<file path="src/rtl/cargador_programa.sv">
// -----------------------------------------------------------------------------
// cargador_programa
//
// Boot-time program loader and reset sequencer for the rv32i core.
// The loader receives a byte stream on a valid/ready handshake. The stream
// holds a 16-bit word count N (low byte first), then 4*N data bytes, then one
// checksum byte. The checksum is the XOR of all data bytes. The loader packs
// the data bytes little-endian into 32-bit words and writes each word into
// instruction memory. The core stays in reset until a load finishes with a
// correct checksum.
//
// Ports:
//   clk_RV            in   system clock, rising edge
//   reset             in   asynchronous active-high reset
//   iniciar           in   start-load request (ignored while ocupado=1)
//   byte_dato         in   stream byte
//   byte_valido       in   byte_dato is valid
//   byte_listo        out  loader accepts a byte this cycle
//   im_we             out  instruction-memory write enable
//   im_dir            out  instruction-memory word address
//   im_dato           out  instruction-memory write data
//   reset_nucleo      out  core reset, active-high
//   ocupado           out  load in progress
//   error             out  last load failed
//   palabras_cargadas out  words written in the current or last load
// -----------------------------------------------------------------------------
module cargador_programa #(
  parameter int ANCHO_DIR = 8
) (
  input  logic                 clk_RV,
  input  logic                 reset,
  input  logic                 iniciar,
  input  logic [7:0]           byte_dato,
  input  logic                 byte_valido,
  output logic                 byte_listo,
  output logic                 im_we,
  output logic [ANCHO_DIR-1:0] im_dir,
  output logic [31:0]          im_dato,
  output logic                 reset_nucleo,
  output logic                 ocupado,
  output logic                 error,
  output logic [ANCHO_DIR:0]   palabras_cargadas
);

  localparam int CAPACIDAD = 1 << ANCHO_DIR;

  typedef enum logic [2:0] {
    INACTIVO,
    LONG_L,
    LONG_H,
    DATOS,
    ESCRIBIR,
    CHECK,
    LISTO,
    FALLO
  } estado_t;

  estado_t              r_estado;
  logic [7:0]           r_n_bajo;
  logic [15:0]          r_n;
  logic [1:0]           r_carril;
  logic [23:0]          r_palabra;   // lanes 0..2; lane 3 goes straight to im_dato
  logic [7:0]           r_xor;
  logic [ANCHO_DIR:0]   r_palabras;  // doubles as the write word index
  logic                 r_im_we;
  logic [ANCHO_DIR-1:0] r_im_dir;
  logic [31:0]          r_im_dato;
  logic                 r_reset_nucleo;
  logic                 r_ocupado;
  logic                 r_error;

  logic                 w_acepta;
  logic [15:0]          w_n;
  logic                 w_n_ilegal;
  logic                 w_ultima;

  // Ready is a pure decode of the state register, so there is no
  // combinational path from byte_valido back to byte_listo.
  assign byte_listo = (r_estado == LONG_L) || (r_estado == LONG_H) ||
                      (r_estado == DATOS)  || (r_estado == CHECK);

  assign w_acepta   = byte_valido && byte_listo;
  assign w_n        = {byte_dato, r_n_bajo};
  assign w_n_ilegal = (w_n == 16'd0) || (32'(w_n) > CAPACIDAD);
  // True in ESCRIBIR when the word being written is the last one.
  assign w_ultima   = ((32'(r_palabras) + 32'd1) == 32'(r_n));

  always_ff @(posedge clk_RV or posedge reset) begin
    if (reset) begin
      r_estado       <= INACTIVO;
      r_n_bajo       <= '0;
      r_n            <= '0;
      r_carril       <= '0;
      r_palabra      <= '0;
      r_xor          <= '0;
      r_palabras     <= '0;
      r_im_we        <= 1'b0;
      r_im_dir       <= '0;
      r_im_dato      <= '0;
      r_reset_nucleo <= 1'b1;
      r_ocupado      <= 1'b0;
      r_error        <= 1'b0;
    end else begin
      case (r_estado)
        INACTIVO, LISTO, FALLO: begin
          if (iniciar) begin
            r_estado       <= LONG_L;
            r_ocupado      <= 1'b1;
            r_reset_nucleo <= 1'b1;
            r_error        <= 1'b0;
            r_palabras     <= '0;
            r_carril       <= '0;
            r_xor          <= '0;
          end
        end

        LONG_L: begin
          if (w_acepta) begin
            r_n_bajo <= byte_dato;
            r_estado <= LONG_H;
          end
        end

        LONG_H: begin
          if (w_acepta) begin
            r_n <= w_n;
            if (w_n_ilegal) begin
              r_estado  <= FALLO;
              r_ocupado <= 1'b0;
              r_error   <= 1'b1;
            end else begin
              r_estado <= DATOS;
            end
          end
        end

        DATOS: begin
          if (w_acepta) begin
            r_xor    <= r_xor ^ byte_dato;
            r_carril <= r_carril + 2'd1;
            case (r_carril)
              2'd0: r_palabra[7:0]   <= byte_dato;
              2'd1: r_palabra[15:8]  <= byte_dato;
              2'd2: r_palabra[23:16] <= byte_dato;
              default: begin
                // Fourth byte completes the word: present it to memory now
                // so the write happens at the next edge.
                r_im_we   <= 1'b1;
                r_im_dir  <= r_palabras[ANCHO_DIR-1:0];
                r_im_dato <= {byte_dato, r_palabra};
                r_estado  <= ESCRIBIR;
              end
            endcase
          end
        end

        ESCRIBIR: begin
          r_im_we    <= 1'b0;
          r_palabras <= r_palabras + (ANCHO_DIR+1)'(1);
          r_estado   <= w_ultima ? CHECK : DATOS;
        end

        CHECK: begin
          if (w_acepta) begin
            r_ocupado <= 1'b0;
            if (byte_dato == r_xor) begin
              r_estado       <= LISTO;
              r_reset_nucleo <= 1'b0;
              r_error        <= 1'b0;
            end else begin
              r_estado       <= FALLO;
              r_reset_nucleo <= 1'b1;
              r_error        <= 1'b1;
            end
          end
        end

        default: r_estado <= INACTIVO;
      endcase
    end
  end

  assign im_we             = r_im_we;
  assign im_dir            = r_im_dir;
  assign im_dato           = r_im_dato;
  assign reset_nucleo      = r_reset_nucleo;
  assign ocupado           = r_ocupado;
  assign error             = r_error;
  assign palabras_cargadas = r_palabras;

endmodule

</file>
<file path="config.mk">
export PLATFORM = ihp-sg13g2
export DESIGN_NAME = cargador_programa
export DESIGN_NICKNAME = d
export VERILOG_FILES = /design/src/rtl/cargador_programa.sv
export SDC_FILE = /design/constraint.sdc
export NUM_CORES = 1
export LEC_CHECK = 0
export ABC_CLOCK_PERIOD_IN_PS = 6280
export BUFFER_PORTS_ARGS = -buffer_cell sg13g2_buf_4
export CAP_MARGIN = 30
export CORE_MARGIN = 25
export CORE_UTILIZATION = 25
export CTS_CLUSTER_SIZE = 4
export DETAILED_ROUTE_END_ITERATION = 8
export GPL_TIMING_DRIVEN = 0
export PLACE_DENSITY = 0.53
export SYNTH_ARGS = -nofsm -noshare
export SYNTH_HDL_FRONTEND = slang
export SYNTH_SLANG_ARGS = --single-unit
</file>
<file path="constraint.sdc">
create_clock -name clk_RV -period 6.28 [get_ports clk_RV]
set_input_delay 0.314 -clock clk_RV [delete_from_list [all_inputs] [get_ports clk_RV]]
set_output_delay 0.314 -clock clk_RV [all_outputs]
set_load 0.01 [all_outputs]
</file>
-- Yosys cells after proc, flatten, opt, wreduce, memory -nomap -nowiden
Cells that the tools add are included.
- register bits: 114
- bits in latches: 0
- memory bits (writable): 0
- memory bits (read-only): 0
- bits of input ports: 12
- output and inout port bits: 54
- memories kept: 0
- add/sub/neg operators: 3
- multiply operators: 0
- divide/modulo/power cells: 0
- $lt $le $gt $ge: 1
- equality and inequality tests: 18
- shift operators: 0
- muxes and demuxes: 33
- bitwise gates (word level): 2
- reduce and logical (&&, ||, !) cells: 27
- operator list (cell ; count):
    3-bit 2-to-1 mux ; 8
    3-bit AND reduction ; 7
    3-bit one-hot mux with 6 select lines ; 1
    9-bit one-hot mux with 2 select lines ; 1
    10-bit by 16-bit == test with 1-bit output ; 1
    16-bit by 9-bit > comparator with 1-bit output, second input constant ; 1
    16-bit zero test ; 1
    8-bit 2-to-1 mux ; 2
    8-bit one-hot mux with 2 select lines ; 1
    2-bit inequality test, second input constant ; 7
    3-bit == test, second input constant ; 4
    1-bit 2-to-1 mux ; 12
    9-bit by 1-bit adder with 10-bit output, second input constant ; 1
    9-bit by 1-bit adder with 9-bit output, second input constant ; 1
    9-bit 2-to-1 mux ; 1
    8-bit == test ; 1
    2-bit nonzero test ; 4
    8-bit bitwise XOR ; 1
    3-bit by 2-bit == test with 1-bit output, second input constant ; 2
    1-bit one-hot mux with 3 select lines ; 2
    2-bit AND reduction ; 3
    6-bit AND reduction ; 1
    3-bit OR reduction ; 2
    5-bit AND reduction ; 1
    13 further kinds ; 18

-- Longest topological paths before layout
- word-level depth: 7
- depth in mapped cells: 9

-- Worst setup path after synthesis
Ideal clock, no wire load.
- kind: register to register
- start point: reg r_palabras[1], in the netlist palabras_cargadas[1]
- end point: reg r_estado[1]
- library setup time: 0.119 ns
- data arrival time: 1.290 ns
- required time: 6.161 ns
- slack: 4.871 ns
- cell stages (with the launch flop): 9
- buffers on the path: 2
- clock period less this slack: 1.409 ns
- path through: dfrbpq_1 -> buf_16 -> nand4_1 -> buf_4 -> nor4_2 -> mux2_2 -> a221oi_1 -> nand4_1 -> a21o_1
- cells in the longest elaborated chain, start to end: 4
- ends and longest elaborated chain (element ; RTL line ; text):
    from (decl) ; 64 ; logic [ANCHO_DIR:0] r_palabras;
    from (signal assigned) ; 159 ; r_palabras <= r_palabras + (ANCHO_DIR+1)'(1);
    9-bit by 1-bit adder with 10-bit output ; 86 ; assign w_ultima = ((32'(r_palabras) + 32'd1) == 32'(r_n));
    10-bit by 16-bit == test with 1-bit output ; 86 ;
    3-bit 2-to-1 mux ; 160 ; r_estado <= w_ultima ? CHECK : DATOS;
    3-bit one-hot mux with 6 select lines ; 104 ; case (r_estado)
    to (signal assigned) ; 160 ;
    to (decl) ; 58 ; estado_t r_estado;
Every way passes these cells.
A chain may end at the register's enable or synchronous reset.

-- Worst setup path after layout
- start point: reg r_estado[2]
- end point: reg r_im_dato[10], in the netlist im_dato[10]
- cells in the longest elaborated chain, start to end: 6
- elaborated cells between the ends (all ways): 9
- ends and longest elaborated chain (element ; RTL line ; text):
    3-bit by 1-bit == test with 1-bit output / 3-bit by 2-bit == test with 1-bit output (equally long branches) ; 79 ; assign byte_listo = (r_estado == LONG_L) || (r_estado == LONG_H) ||
    1-bit logical OR (2 in series) ; 79 ;
    1-bit logical OR ; 80 ; (r_estado == DATOS) || (r_estado == CHECK);
    1-bit logical AND ; 82 ; assign w_acepta = byte_valido && byte_listo;
    3-bit AND reduction (no source line) * ; -- ;
    to (signal assigned) ; 150 ; r_im_dato <= {byte_dato, r_palabra};
    to (decl) ; 67 ; logic [31:0] r_im_dato;
Mark *: on every way between the ends. The rest lies on a longest branch, timed or not.

==> metrics.txt <==
# TYPE chip_impl_metric gauge
chip_impl_info{name="clk_root_buffer_cell",value="sg13g2_buf_8"} 1
chip_impl_metric{name="via_count_of_the_first_global_routing_pass",unit=""} 4091
chip_impl_info{name="path_class",value="flip-flop to flip-flop"} 1
chip_impl_metric{name="worst-path-max-fanout",unit=""} 8
chip_impl_metric{name="path_clk_slew",unit="ps"} 20
chip_impl_metric{name="yosys_warnings",unit=""} 1
chip_impl_metric{name="nNetsFinal",unit=""} 618
chip_impl_metric{name="tot_pwr",unit="uW"} 3220
chip_impl_metric{name="boundaryPins",unit=""} 66
chip_impl_metric{name="drv_slew",unit=""} 0
chip_impl_metric{name="vias",unit=""} 3798
chip_impl_metric{name="buffer_ports.inserted",unit=""} 57
chip_impl_metric{name="timing.setup.tns",unit="ps"} 0
chip_impl_info{name="synth.most_common_cell",value="sg13g2_dfrbpq_1"} 1
chip_impl_info{name="unrepaired_setup_endpoints_after_global_routing",value="no"} 1
chip_impl_info{name="yosysTopAreaCell",value="sg13g2_dfrbpq_1"} 1
chip_impl_metric{name="dp.final_hpwl",unit="mm"} 15.8
chip_impl_metric{name="hold_viol",unit=""} 0
chip_impl_info{name="status",value="complete, but fails checks"} 1
chip_impl_metric{name="grt_pass1_wl",unit="mm"} 31.7
chip_impl_metric{name="yosysSeqAreaShare",unit="%"} 57.3
chip_impl_metric{name="antenna_cells_inserted",unit=""} 0
chip_impl_metric{name="postCtsSetupRepairBufs",unit=""} 0
chip_impl_metric{name="chipWidth",unit="um"} 247
chip_impl_info{name="synth_top_cells_by_area",value="sg13g2_dfrbpq_1 (57%), sg13g2_mux2_1 (16%), sg13g2_o21ai_1 (4.6%)"} 1
chip_impl_metric{name="fanout_violations",unit=""} 1
chip_impl_metric{name="globalRouteTotalUtil",unit="%"} 4.68
chip_impl_metric{name="post_route_cells_drive_above_1_share",unit="%"} 22.3
chip_impl_metric{name="slew-limit-headroom",unit="%"} 86.9
chip_impl_metric{name="maxClockFrequency",unit="GHz"} 0.589
chip_impl_info{name="cp-start-kind",value="flip-flop"} 1
chip_impl_info{name="hold_path_class",value="input pin to flip-flop"} 1
chip_impl_metric{name="grt_antenna_before_repair",unit=""} 0
chip_impl_metric{name="number_of_remaining_drc_errors",unit=""} 0
chip_impl_metric{name="post_synth_inst_count",unit=""} 454
chip_impl_metric{name="die-height",unit="um"} 247
chip_impl_metric{name="min_period_over_period",unit="%"} 27.0
chip_impl_metric{name="floorplan.initialDensity",unit="%"} 25.7
chip_impl_metric{name="post_synth_instance_area",unit="um2"} 9750
chip_impl_metric{name="clk_path_buf_depth",unit=""} 3
chip_impl_metric{name="post_synth_num_cell_types",unit=""} 36
chip_impl_metric{name="cts_hold_buf",unit=""} 0
chip_impl_metric{name="mappedNetlistNets",unit=""} 466
chip_impl_metric{name="grt_max_degree",unit=""} 17
chip_impl_metric{name="route.antenna.remaining_nets",unit=""} 0
chip_impl_info{name="endpoint_kind",value="flip-flop"} 1
chip_impl_info{name="dominantRegCellSynth",value="sg13g2_dfrbpq_1"} 1
chip_impl_metric{name="tap-cell-count",unit=""} 0
chip_impl_metric{name="synth_top_cell_area_share",unit="%"} 57.3
chip_impl_metric{name="die_area",unit="um2"} 61300
chip_impl_metric{name="setup_viol",unit=""} 0
chip_impl_metric{name="leakagePower",unit="uW"} 1.70
chip_impl_metric{name="clock_skew",unit="ps"} 9.53
chip_impl_metric{name="tritoncts_num_sinks",unit=""} 114
chip_impl_metric{name="cts_made_buffers",unit=""} 49
chip_impl_info{name="ys_top_cells_by_count",value="sg13g2_dfrbpq_1 (114), sg13g2_mux2_1 (88), sg13g2_o21ai_1 (49), sg13g2_nand2_1 (26), sg13g2_nor2_1 (23)"} 1
chip_impl_info{name="cts_tree",value="built"} 1
chip_impl_metric{name="synth.ff_latch_count",unit=""} 114
chip_impl_metric{name="synth_to_layout_area_growth",unit="%"} 28.0
chip_impl_metric{name="worst-endpoint-required",unit="ps"} 6530
chip_impl_metric{name="detailedRoute.firstIterationViolations",unit=""} 168
chip_impl_metric{name="arrival_time_worst_endpoint",unit="ps"} 1950
chip_impl_metric{name="global_route.overflow_total",unit=""} 0
chip_impl_metric{name="synth_area_per_cell",unit="um2"} 21.5
chip_impl_metric{name="finalCriticalPeriod",unit="ps"} 1700
chip_impl_metric{name="cellPowerDensity",unit="nW/um2"} 258
chip_impl_metric{name="place.gp.congestion",unit=""} 0.500
chip_impl_metric{name="drt-vias-per-instance",unit=""} 6.15
chip_impl_info{name="violations",value="max-fanout violations"} 1
chip_impl_metric{name="firstDrtPassIters",unit=""} 4
chip_impl_metric{name="fp-row-count",unit=""} 51
chip_impl_metric{name="cts_repair_resize_count",unit=""} 0
chip_impl_metric{name="detail_route.wl_per_cell",unit="um"} 34.2
chip_impl_metric{name="core-area",unit="um2"} 37900
chip_impl_metric{name="number_of_max_cap_violations",unit=""} 0
chip_impl_metric{name="ctsHtreeMaxLevel",unit=""} 5
chip_impl_metric{name="clock_latency",unit="ps"} 370
chip_impl_metric{name="transition_at_the_pin_with_the_smallest_max_transition_slack",unit="ps"} 328
chip_impl_metric{name="wl",unit="mm"} 21.2
chip_impl_metric{name="peak_supply_drop",unit="mV"} 3.81
==> state kept, by name, indices dropped and copies added, names as in the netlist <==
name,flops
error,1
r_n,16
im_we,1
im_dato,32
reset_nucleo,1
r_xor,8
r_palabra,24
im_dir,8
ocupado,1
r_n_bajo,8
r_estado,3
palabras_cargadas,9
r_carril,2
==> worst max-delay path: stages (launching register included) <==
cell and delay, ps:
sg13g2_dfrbpq_1 180, sg13g2_buf_8 80, sg13g2_inv_1 80, sg13g2_nand2_1 140, sg13g2_nand2b_2 180, sg13g2_nor2_2 290, sg13g2_buf_8 160, sg13g2_buf_1 240
sg13g2_mux2_1 220
==> cell type report <==
cell class	instances	area [um2]
fill	2396	25500
sequential	114	5580
multi-input combinational	288	3540
clock buffer	49	1500
timing repair buffer	101	1150
buffer	38	546
clock inverter	14	76.2
inverter	14	76.2
==> cell usage in the layout, fill, tap and decap left out, drive strengths merged, types with 5 or more instances in the layout <==
cell,Yosys,routed
nand2,27,27
dfrbpq,114,114
nor2b,5,5
a21o,8,8
buf,38,188
a21oi,11,11
o21ai,49,49
nand2b,14,14
xnor2,13,13
inv,14,28
nor2,25,25
mux2,90,90
nor3,14,14
==> where the power goes <==
group          switching (uW)  internal, uW  total, uW
sequential                126          1400       1520
clock                     301           760       1060
combinational             260           370        631
==> kinds of logic (layout without fill, tap and decap cells) <==
group           after synthesis  in the layout  synth area share [%]
compound gates               75             75                  7.52
buf+inv                      52            216                  6.38
mux                          90             90                  16.8
flops                       114            114                  57.3
simple gates                110            110                  10.1
xor+xnor                     13             13                  1.94
==> through the flow <==
| step | hold WS (ps) | area [um2] | setup slack (ps) | cells | util, % |
|---|---|---|---|---|---|
| global route | 164 | 12500 | 4400 | 618 | 32.9 |
| CTS | 177 | 12500 | 4530 | 618 | 32.9 |
| global placement | 289 | 10600 | 2950 | 511 | 27.9 |
| detailed placement | 291 | 10900 | 4520 | 555 | 28.7 |
| finish | 193 | 12500 | 4580 | 618 | 32.9 |
| floorplan | 263 | 9750 | 3800 | 454 | - |
==> layer usage <==
layer   GRT usage (%)  wire [um]  part of all wire, %
Metal3           7.76       9740                   46
Metal2           11.3      11200                   53
Metal4              0        262                  1.2
Metal5              0          0                    0
==> worst paths after layout <==
check	cells after the start	startpoint	slack (ps)	end
min in group asynchronous	3	reset	300	im_dato[31]$_DFFE_PP0P_
worst min-delay path	2	byte_dato[5]	190	r_palabra[5]$_DFFE_PP0P_
worst min register to register	2	reset_nucleo$_DFFE_PP1P_	300	reset_nucleo$_DFFE_PP1P_
worst max-delay path	8	r_estado[2]$_DFFE_PP0P_	4580	im_dato[10]$_DFFE_PP0P_
worst max register to register	8	r_estado[2]$_DFFE_PP0P_	4580	im_dato[10]$_DFFE_PP0P_
max in group asynchronous	7	reset	5160	r_palabra[19]$_DFFE_PP0P_
Power figures use the tool's default switching activity.
